===== config.mk =====
export PLATFORM = asap7
export DESIGN_NAME = reg8_readout
export DESIGN_NICKNAME = d
export VERILOG_FILES = /design/src/rtl/reg8_readout_pkg.sv /design/src/rtl/reg8_settle_cnt.sv /design/src/rtl/reg8_readout.sv
export SDC_FILE = /design/constraint.sdc
export NUM_CORES = 1
export LEC_CHECK = 0
export BUFFER_PORTS_ARGS = -buffer_cell BUFx4_ASAP7_75t_R
export CAP_MARGIN = 40
export CORE_MARGIN = 1.2
export CORE_UTILIZATION = 24
export CORNER = TC
export CTS_BUF_LIST = BUFx8_ASAP7_75t_R
export CTS_CLUSTER_SIZE = 10
export DETAILED_ROUTE_END_ITERATION = 8
export PLACE_DENSITY = 0.5
export SLEW_MARGIN = 20
export SYNTH_ARGS = -nofsm -noshare
export SYNTH_HDL_FRONTEND = slang
export SYNTH_SLANG_ARGS = --single-unit

===== constraint.sdc =====
# times in ps, capacitances in fF
create_clock -name clk -period 260 [get_ports clk]
set_input_delay 26 -clock clk [delete_from_list [all_inputs] [get_ports clk]]
set_output_delay 26 -clock clk [all_outputs]
set_load 2 [all_outputs]

===== src/rtl/reg8_readout_pkg.sv =====
// Shared types and default sizes for the register-file readout sequencer.
package reg8_readout_pkg;

  typedef enum logic [1:0] {
    IDLE = 2'd0,
    SCAN = 2'd1,
    HOLD = 2'd2
  } state_e;

  localparam int unsigned DEF_WIDTH = 8;
  localparam int unsigned DEF_SEL_W = 3;

endpackage


===== src/rtl/reg8_settle_cnt.sv =====
// Dwell down-counter: load reloads MAX-1, done flags a zero count.
module reg8_settle_cnt #(
  parameter int unsigned MAX = 1
) (
  input  logic clk,
  input  logic clr,
  input  logic load_i,
  input  logic en_i,
  output logic done_o
);

  localparam int unsigned CW = $clog2(MAX + 1);

  logic [CW-1:0] cnt_q;

  always_ff @(posedge clk) begin
    if (clr) begin
      cnt_q <= '0;
    end else if (load_i) begin
      cnt_q <= CW'(MAX - 1);
    end else if (en_i && cnt_q != '0) begin
      cnt_q <= cnt_q - CW'(1);
    end
  end

  assign done_o = (cnt_q == '0);

endmodule


===== src/rtl/reg8_readout.sv =====
// Walks rsel over the register file, packs the returned bits into one word
// and offers it on a valid/ready port.
module reg8_readout
  import reg8_readout_pkg::*;
#(
  parameter int unsigned WIDTH         = DEF_WIDTH,
  parameter int unsigned SEL_W         = $clog2(WIDTH),
  parameter int unsigned SETTLE_CYCLES = 1
) (
  input  logic             clk,
  input  logic             clr,
  input  logic             start,
  input  logic             q_in,
  output logic [SEL_W-1:0] rsel,
  output logic             busy,
  output logic [WIDTH-1:0] dout,
  output logic             dout_valid,
  input  logic             dout_ready
);

  state_e           state_q;
  logic [SEL_W-1:0] idx_q;
  logic [SEL_W-1:0] rsel_q;
  logic [WIDTH-1:0] shadow_q;
  logic [WIDTH-1:0] shadow_d;
  logic [WIDTH-1:0] dout_q;
  logic             busy_q;
  logic             valid_q;
  logic             cnt_done;
  logic             cnt_load;
  logic             last;

  assign last     = (idx_q == SEL_W'(WIDTH - 1));
  assign cnt_load = (state_q == IDLE && start) ||
                    (state_q == SCAN && cnt_done);

  reg8_settle_cnt #(
    .MAX(SETTLE_CYCLES)
  ) u_settle (
    .clk   (clk),
    .clr   (clr),
    .load_i(cnt_load),
    .en_i  (state_q == SCAN),
    .done_o(cnt_done)
  );

  always_comb begin
    shadow_d        = shadow_q;
    shadow_d[idx_q] = q_in;
  end

  // dout only moves when the full word lands, so it never shows a partial scan
  always_ff @(posedge clk) begin
    if (clr) begin
      state_q  <= IDLE;
      idx_q    <= '0;
      rsel_q   <= '0;
      shadow_q <= '0;
      dout_q   <= '0;
      busy_q   <= 1'b0;
      valid_q  <= 1'b0;
    end else begin
      case (state_q)
        SCAN: begin
          if (cnt_done) begin
            shadow_q <= shadow_d;
            if (last) begin
              state_q <= HOLD;
              dout_q  <= shadow_d;
              valid_q <= 1'b1;
              idx_q   <= '0;
              rsel_q  <= '0;
            end else begin
              idx_q  <= idx_q + SEL_W'(1);
              rsel_q <= idx_q + SEL_W'(1);
            end
          end
        end
        HOLD: begin
          if (dout_ready) begin
            state_q <= IDLE;
            valid_q <= 1'b0;
            busy_q  <= 1'b0;
          end
        end
        default: begin
          state_q <= IDLE;
          rsel_q  <= '0;
          if (start) begin
            state_q <= SCAN;
            idx_q   <= '0;
            busy_q  <= 1'b1;
          end
        end
      endcase
    end
  end

  assign rsel       = rsel_q;
  assign busy       = busy_q;
  assign dout       = dout_q;
  assign dout_valid = valid_q;

endmodule


==> results.md, run 1 <==
- Die height: between 10 and 15 µm
- Nets: ~180
- Worst hold-check path type: primary input to register
- Global-route total usage across every layer: 0.0359
- Unrepaired setup endpoints after global routing: false
- Antenna Cells: 0
- Clock latency on the worst-skew pair: 46 ps
- CTS tree: done
- Worst hold-check slack: 11.4 ps
- Core area: between 70 and 80 µm²
- Post-CTS Setup Repair Bufs: 0
- I/O Buffers: 17
- Worst Setup Start Kind: register
- Sequential share of the synthesized area: 0.394
- Post-synth top flop: DFFHQNx1
- # fillers: 374
- Sink Count: 26
- Remaining routing DRC violations: 0
- Worst vdd ir: 2130 µV
- Worst Setup End Kind: register
- Fraction of registers with async set/reset: 0
- Status: complete, no violations
- Clock Tree Root: BUFx8
- Int Power: 185 µW
- Longest Clk Path Bufs: 2
- Final Wtd Congestion: around 0.55
- First-pass GRT wire length: 586 µm
- Post-Syn Area: 19.2 µm²
- Slew Limit Fails: 0
- Req. time, crit path: 302 ps
- Num CTS Buffers: 3
- Vias in the first global route: between 1000 and 1500
- IO Count: 18
- Setup TNS: 0 ps
- Max H-tree Level: 1
- Most frequent cell after synthesis: DFFHQNx1
- Netlist cell types: 25
- Total gr overflow: 0
- Post-cts resize count: 0
- Final min period: 234 ps
- Die ar.: 129 µm²
- P per Cell Area: slightly above 10000 nW/µm²
- Fraction of layout cells with a size suffix above 1: 0.308
- Net Switching: between 50 and 60 µW
- Gate Count Post-Synth: 152
- Crit path kind: register to register
- Final setup fails: 0
- Fin. Hold Viols: 0
- Syn avg cell area: 0.127 µm²
- CTS clk-pin slew, worst paths: roughly 19 ps
- 1st-iter DRT viols: 22
- Synth Net Count: 157
- Post-synth top area cell: DFFHQNx1
- Comb power frac: 0.116
- Share of the synthesized area in the top cell type: 0.394
- Fin area: 23.4 µm²
- Skew final: 1.98 ps
- Layout area overhead: 21.4%
- First-pass iteration count of the detailed router: 3
- CTS Hold Bufs: 0
- FP Rows: 32
- Worst-Margin Slew: 80.1 ps
- Initial Util: 0.250
- Leak Pwr: ~0.022 µW
- Post-synth top cells: DFFHQNx1, INVx1, AND3x1
- Ranking of synthesized cells by area: DFFHQNx1, AOI21x1, AND3x1, OA21x2, INVx1
- Yosys reg bits: 26
- Vias: 1329
- DP HPWL: 265 µm
- Clock Power Share: 0.373
- WL/cell: 1.51 µm
- Die Wd: between 10 and 15 µm
- Period utilization: 0.900
- Largest net degree at the start of global routing: 17
- MaxCap Viol Count: 0
- Placed inst area: 22.7 µm²
- Drt total wl: approximately 360 µm
- Max_slew headroom: 0.750
- CP max FO: 9
- Net Sw Frac: 0.227
- Number of routed nets with antenna violations: 0
- Fmax: 4270 MHz
- CP arrival: 276 ps
- Seq pwr share: 0.511
- Drt via density: ~5.6
- Number of synthesis warnings: 1
power groups by stage:
stage / combinational, µW / sequential [µW] / clock, µW
after floorplan: 21.4 / 127 / 0
after global placement: 28.0 / 127 / 0
after detailed placement: 28.0 / 127 / 0
after CTS: 28.1 / 123 / 91.1
after global routing: 29.4 / 122 / 95.5
final: 27.9 / 123 / 89.6
layout make-up:
cell class                      count  area (µm²)  share of cell area
Inverter                           24        1.15              0.0493
Timing Repair Buffer               27        2.67               0.114
Clock buffer                        4       0.700              0.0300
Multi-Input combinational cell     91        9.39               0.402
Tap cell                           64        1.87              0.0799
Sequential cell                    26        7.58               0.325
routing by layer:
metal,up-vias,global-route usage,wire length (µm)
M7,-,0,0
M6,0,0,0
M5,0,0.0191,18
M4,14,0.00889,20
M3,51,0.0644,166
M2,709,0.0838,152
M1,555,-,-
logic make-up after synthesis:
kind of cell           after synthesis  share of synthesized area
AND/OR/NAND/NOR                     49                      0.237
AO/OA/AOI/OAI                       40                      0.234
buffers and inverters               35                      0.118
flip-flops                          26                      0.394
XOR/XNOR                             2                     0.0167
worst max-delay path, stage by stage (launching register included):
cell,delay [ps]
DFFHQNx1,55
BUFx3,34
INVx8,13
OR3x1,39
OR5x1,50
OA211x2,37
registers in the layout (all words and copies together), names as in the netlist:
| register | count |
|---|---|
| rsel | 3 |
| idx_q | 3 |
| dout_valid | 1 |
| state_q | 2 |
| u_settle.cnt_q | 1 |
| dout | 8 |
| shadow_q | 7 |
| busy | 1 |
per-stage QoR:
step	total power (µW)	utilization	instances	setup WS, ps
floorplan	149	-	152	34.0
global placement	155	0.294	232	29.5
detailed placement	155	0.294	232	28.7
CTS	242	0.303	236	25.9
global route	247	0.303	236	19.4
finish	240	0.303	236	25.9
cell usage in the layout (no fill, tap or decap):
| cell type | count |
|---|---|
| OR4x1 | 1 |
| AO221x1 | 1 |
| BUFx6f | 1 |
| OA211x2 | 3 |
| BUFx3 | 9 |
| AND2x2 | 4 |
| XNOR2x2 | 2 |
| AOI21x1 | 12 |
| BUFx8 | 4 |
| NOR3x1 | 1 |
| NAND2x1 | 6 |
| INVx8 | 1 |
| OR3x2 | 1 |
| INVx1 | 23 |
| BUFx4 | 17 |
| OA21x2 | 11 |
| AND3x1 | 14 |
| AND4x1 | 4 |
| OR5x1 | 2 |
| AND5x1 | 2 |
| NOR2x1 | 6 |
| OR3x1 | 8 |
| AO21x1 | 9 |
| AOI211x1 | 4 |
| DFFHQNx1 | 26 |
path summary, 6_finish.rpt:
kind,from,to,slack [ps],cells past startpoint
max,state_q[1],dout[6],26,5
min,clr,dout[1],11,2
max reg2reg,state_q[1],dout[6],26,5
min reg2reg,dout[4],dout[4],53,1
No activity file was read; power rests on OpenSTA's default activity.
==> inputs of run 2 (changes only) <==
clock period = 290 ps   (was 260 ps; I/O delays follow)
==> results.md, run 2 (synthesized netlist as in run 1, its figures left out) <==
- Drt total wl: 351 µm
- Total gr overflow: 0
- Worst Setup Start Kind: register
- Largest net degree at the start of global routing: 17
- CTS clk-pin slew, worst paths: about 19 ps
- Die Wd: 11.4 µm
- Final Wtd Congestion: 0.542
- CP arrival: 268 ps
- Fraction of layout cells with a size suffix above 1: 0.296
- CP bufs+invs: 2
- Longest Clk Path Bufs: 2
- Fin. Hold Viols: 0
- CP cell instances: INVx1 > AND3x1 > BUFx3 > AND3x1 > OA21x2
- Most common cell after layout, fill and taps aside: DFFHQNx1
- IO Count: 18
- Vias: 1316
- Setup TNS: 0 ps
- Worst Setup End Kind: register
- Global-route total usage across every layer: 0.0345
- Setup WS post-layout: 56.5 ps
- Final setup fails: 0
- CP max FO: 8
- Antenna Cells: 0
- Post-CTS Setup Repair Bufs: 0
- Leak Pwr: 0.0217 µW
- Crit path top cell by count: AND3x1
- I/O Buffers: 17
- Initial Util: 0.250
- # fillers: 381
- Nets: between 150 and 200
- Max H-tree Level: 1
- Max FFs per register: 8
- Critical path's slowest cell: DFFHQNx1
- WP depth: 5
- Post-cts resize count: 0
- MaxCap Viol Count: 0
- Cell family with most CP delay: simple AND/OR/NAND/NOR gates
- DP HPWL: around 260 µm
- FP Rows: 32
- Max_slew headroom: 0.762
- Req. time, crit path: 325 ps
- Worst-Margin Slew: 76.0 ps
- Num CTS Buffers: 3
- Pre-CTS setup slack: about 55 ps
- Slew Limit Fails: 0
- Crit-path max cell delay: about 54 ps
- Status: complete, no violations
- FF-to-FF path depth: 5
- Unrepaired setup endpoints after global routing: false
- Drt via density: 5.65
- Layout area overhead: 19.2%
- Clock Tree Root: BUFx8
- Worst hold-check path type: primary input to register
- Die height: 11.4 µm
- Remaining routing DRC violations: 0
- Most frequent cells in the layout: DFFHQNx1, INVx1, BUFx4
- P per Cell Area: 8790 nW/µm²
- Clock latency on the worst-skew pair: 46 ps
- CTS tree: done
- Hold depth: 2
- Vias in the first global route: 1170
- First-pass iteration count of the detailed router: 2
- 1st-iter DRT viols: 19
- Die ar.: approximately 130 µm²
- Core area: 77.0 µm²
- Skew final: 2.33 ps
- Crit path kind: register to register
- Sink Count: 26
- Final min period: 233 ps
- Fmax: 4280 MHz
- Number of routed nets with antenna violations: 0
- First-pass GRT wire length: 566 µm
- Period utilization: 0.805
- CTS Hold Bufs: 0
- WL/cell: roughly 1.5 µm
- Worst vdd ir: 2040 µV
-- run 2: cell types whose count changed in the layout (fill, tap and decap cells not counted) --
cell    delta
BUFx8      -1
BUFx3      -1
BUFx6f     -1
-- run 2: per-layer routing --
metal | share of wire | wire length, µm | global-route usage | vias to the layer above
M7 | 0 | 0 | 0 | -
M6 | 0 | 0 | 0 | 0
M5 | 0.040 | 14 | 0.0158 | 0
M4 | 0.051 | 18 | 0.00984 | 13
M3 | 0.45 | 158 | 0.0602 | 44
M2 | 0.45 | 159 | 0.0839 | 709
M1 | - | - | - | 550
-- run 2: layout make-up --
class	count	area, µm²	share of cell area
well taps	64	1.87	0.0813
repair buffers	25	2.43	0.106
flip-flops and latches	26	7.58	0.330
inverters	24	1.15	0.0502
multi-input cells	91	9.39	0.409
clock buffers	3	0.525	0.0229
-- run 2: final timing paths --
check / to / startpoint / slack, ps
hold / removal: dout[1] / clr / 15
setup reg to reg: shadow_q[4] / state_q[0] / 57
hold reg to reg: dout[4] / dout[4] / 53
setup / recovery: shadow_q[4] / state_q[0] / 57
-- run 2: per-stage QoR --
step	utilization	hold WS [ps]	std cells	power, µW	cell area [µm²]
detailed placement	0.291	53.3	230	138	22.4
finish	0.298	14.6	233	202	22.9
global placement	0.291	52.9	230	138	22.4
CTS	0.298	16.6	233	203	22.9
floorplan	-	38.9	152	133	19.2
global route	0.298	16.2	233	207	22.9
-- run 2: where the power goes --
group / internal, µW / leakage [µW] / switching [µW]
clock network: 35.5 / 0.000716 / 32.4
registers: 109 / 0.00572 / 1.22
logic: 10.1 / 0.0152 / 14.0
==> inputs of run 3 (changes only) <==
clock period = 240 ps   (was 290 ps; I/O delays follow)
==> results.md, run 3 (synthesized netlist as in run 1, its figures left out) <==
- Longest Clk Path Bufs: 2
- Fin area: ~24 µm²
- CTS Hold Bufs: 0
- Die height: 11.4 µm
- Final Wtd Congestion: 0.547
- Unrepaired setup endpoints after global routing: false
- Crit path kind: register to register
- Min-Delay Endpoint: dout[7]
- Worst vdd ir: 2020 µV
- Final setup fails: 0
- FP Rows: 32
- IO Count: 18
- Vias: 1276
- Vias in the first global route: 1312
- Nets: about 180
- Skew final: 2.14 ps
- Number of routed nets with antenna violations: 0
- 1st-iter DRT viols: 19
- Die Wd: 11.4 µm
- Remaining routing DRC violations: 0
- Reg2Reg Launch Point: state_q[1]
- Initial Util: 0.250
- Drt via density: 5.38
- Placed inst area: 22.8 µm²
- I/O Buffers: 17
- First-pass iteration count of the detailed router: 3
- Total gr overflow: 0
- Worst Setup Start Kind: register
- Most frequent cells in the layout: DFFHQNx1, INVx1, BUFx4
- Num CTS Buffers: 3
- FF-to-FF path depth: 5
- Max H-tree Level: 1
- DP HPWL: 265 µm
- Global-route total usage across every layer: 0.0373
- Setup TNS: 0 ps
- Reg area: 7.58 µm²
- Final min period: 227 ps
- Post-cts resize count: 0
- Slew Limit Fails: 0
- CP max FO: 9
- First-pass GRT wire length: 619 µm
- Layout area overhead: 22.1%
- Fraction of layout cells with a size suffix above 1: 0.312
- Fmax: 4400 MHz
- CTS clk-pin slew, worst paths: 18 ps
- Die ar.: 129 µm²
- Most common cell after layout, fill and taps aside: DFFHQNx1
- Worst-Margin Slew: 75.6 ps
- Largest net degree at the start of global routing: 17
- Worst hold-check path type: primary input to register
- Max FFs per register: 8
- Worst Setup End Kind: register
- Area taken by multi-input logic gates: 9.39 µm²
- Antenna Cells: 0
- Hold Path Origin: clr
- P per Cell Area: 11100 nW/µm²
- Max_slew headroom: 0.764
- Req. time, crit path: roughly 280 ps
- Core area: 77.0 µm²
- Period utilization: 0.946
- Clock Tree Root: BUFx8
- WL/cell: 1.47 µm
- CTS tree: done
- Post-CTS Setup Repair Bufs: 0
- Leak Pwr: approximately 0.023 µW
- CP arrival: 269 ps
- Reg-to-reg slack, setup: between 10 and 15 ps
- MaxCap Viol Count: 0
- Status: complete, no violations
- Clock latency on the worst-skew pair: 47 ps
- Sink Count: 26
- Drt total wl: 349 µm
- Hold depth: 2
- # fillers: around 380
- Reg2reg end: dout[6]
- Fin. Hold Viols: 0
==> run 3: changes by cell type in the layout (fill, tap and decap cells not counted) <==
cell    previous run  this run
BUFx3              8         9
BUFx8              3         4
BUFx6f             0         2
==> run 3: final cells by class <==
cell class	count	share of cell area
clock buffer	4	0.0298
inverter	24	0.0490
multi-input combinational	91	0.400
sequential	26	0.323
tap	64	0.0794
timing repair buffer	28	0.120
==> run 3: worst max path at each step <==
stage	from	to	slack [ps]	depth (start not counted)
2_1_floorplan	idx_q[0]	dout[5]	14	5
3_3_place_gp	state_q[1]	dout[3]	12	5
3_5_place_dp	state_q[1]	dout[2]	15	5
4_1_cts	state_q[1]	dout[6]	12	5
5_1_grt	state_q[1]	dout[6]	6	5
6_report	state_q[1]	dout[6]	13	5
==> run 3: metrics by stage <==
stage               utilization  power (µW)  cells  setup WS [ps]  hold slack, ps
finish                    0.305         260    237           12.8            10.8
global route              0.305         266    237           5.99            13.4
CTS                       0.305         262    237           12.3            11.3
detailed placement        0.296         168    233           14.6            53.9
global placement          0.296         168    233           12.4            53.0
floorplan                     -         161    152           14.0            33.9
==> run 3: metal layers <==
| layer | wire length, µm | GRT usage | share of wire |
|---|---|---|---|
| M6 | 0 | 0 | 0 |
| M3 | 152 | 0.0656 | 0.44 |
| M2 | 159 | 0.0900 | 0.46 |
| M7 | 0 | 0 | 0 |
| M5 | 20 | 0.0194 | 0.057 |
| M4 | 18 | 0.00825 | 0.052 |
==> run 3: report_power, final <==
part	switching (µW)	leakage, µW	internal [µW]
Clock	40.3	0.000955	56.7
Sequential	1.49	0.00572	131
Combinational	17.0	0.0161	13.1
==> run 3: worst max-delay path, cell delays in order (launching register included) <==
cell	delay, ps
DFFHQNx1	60
BUFx6f	28
INVx8	10
OR3x1	38
OR5x1	49
OA211x2	36
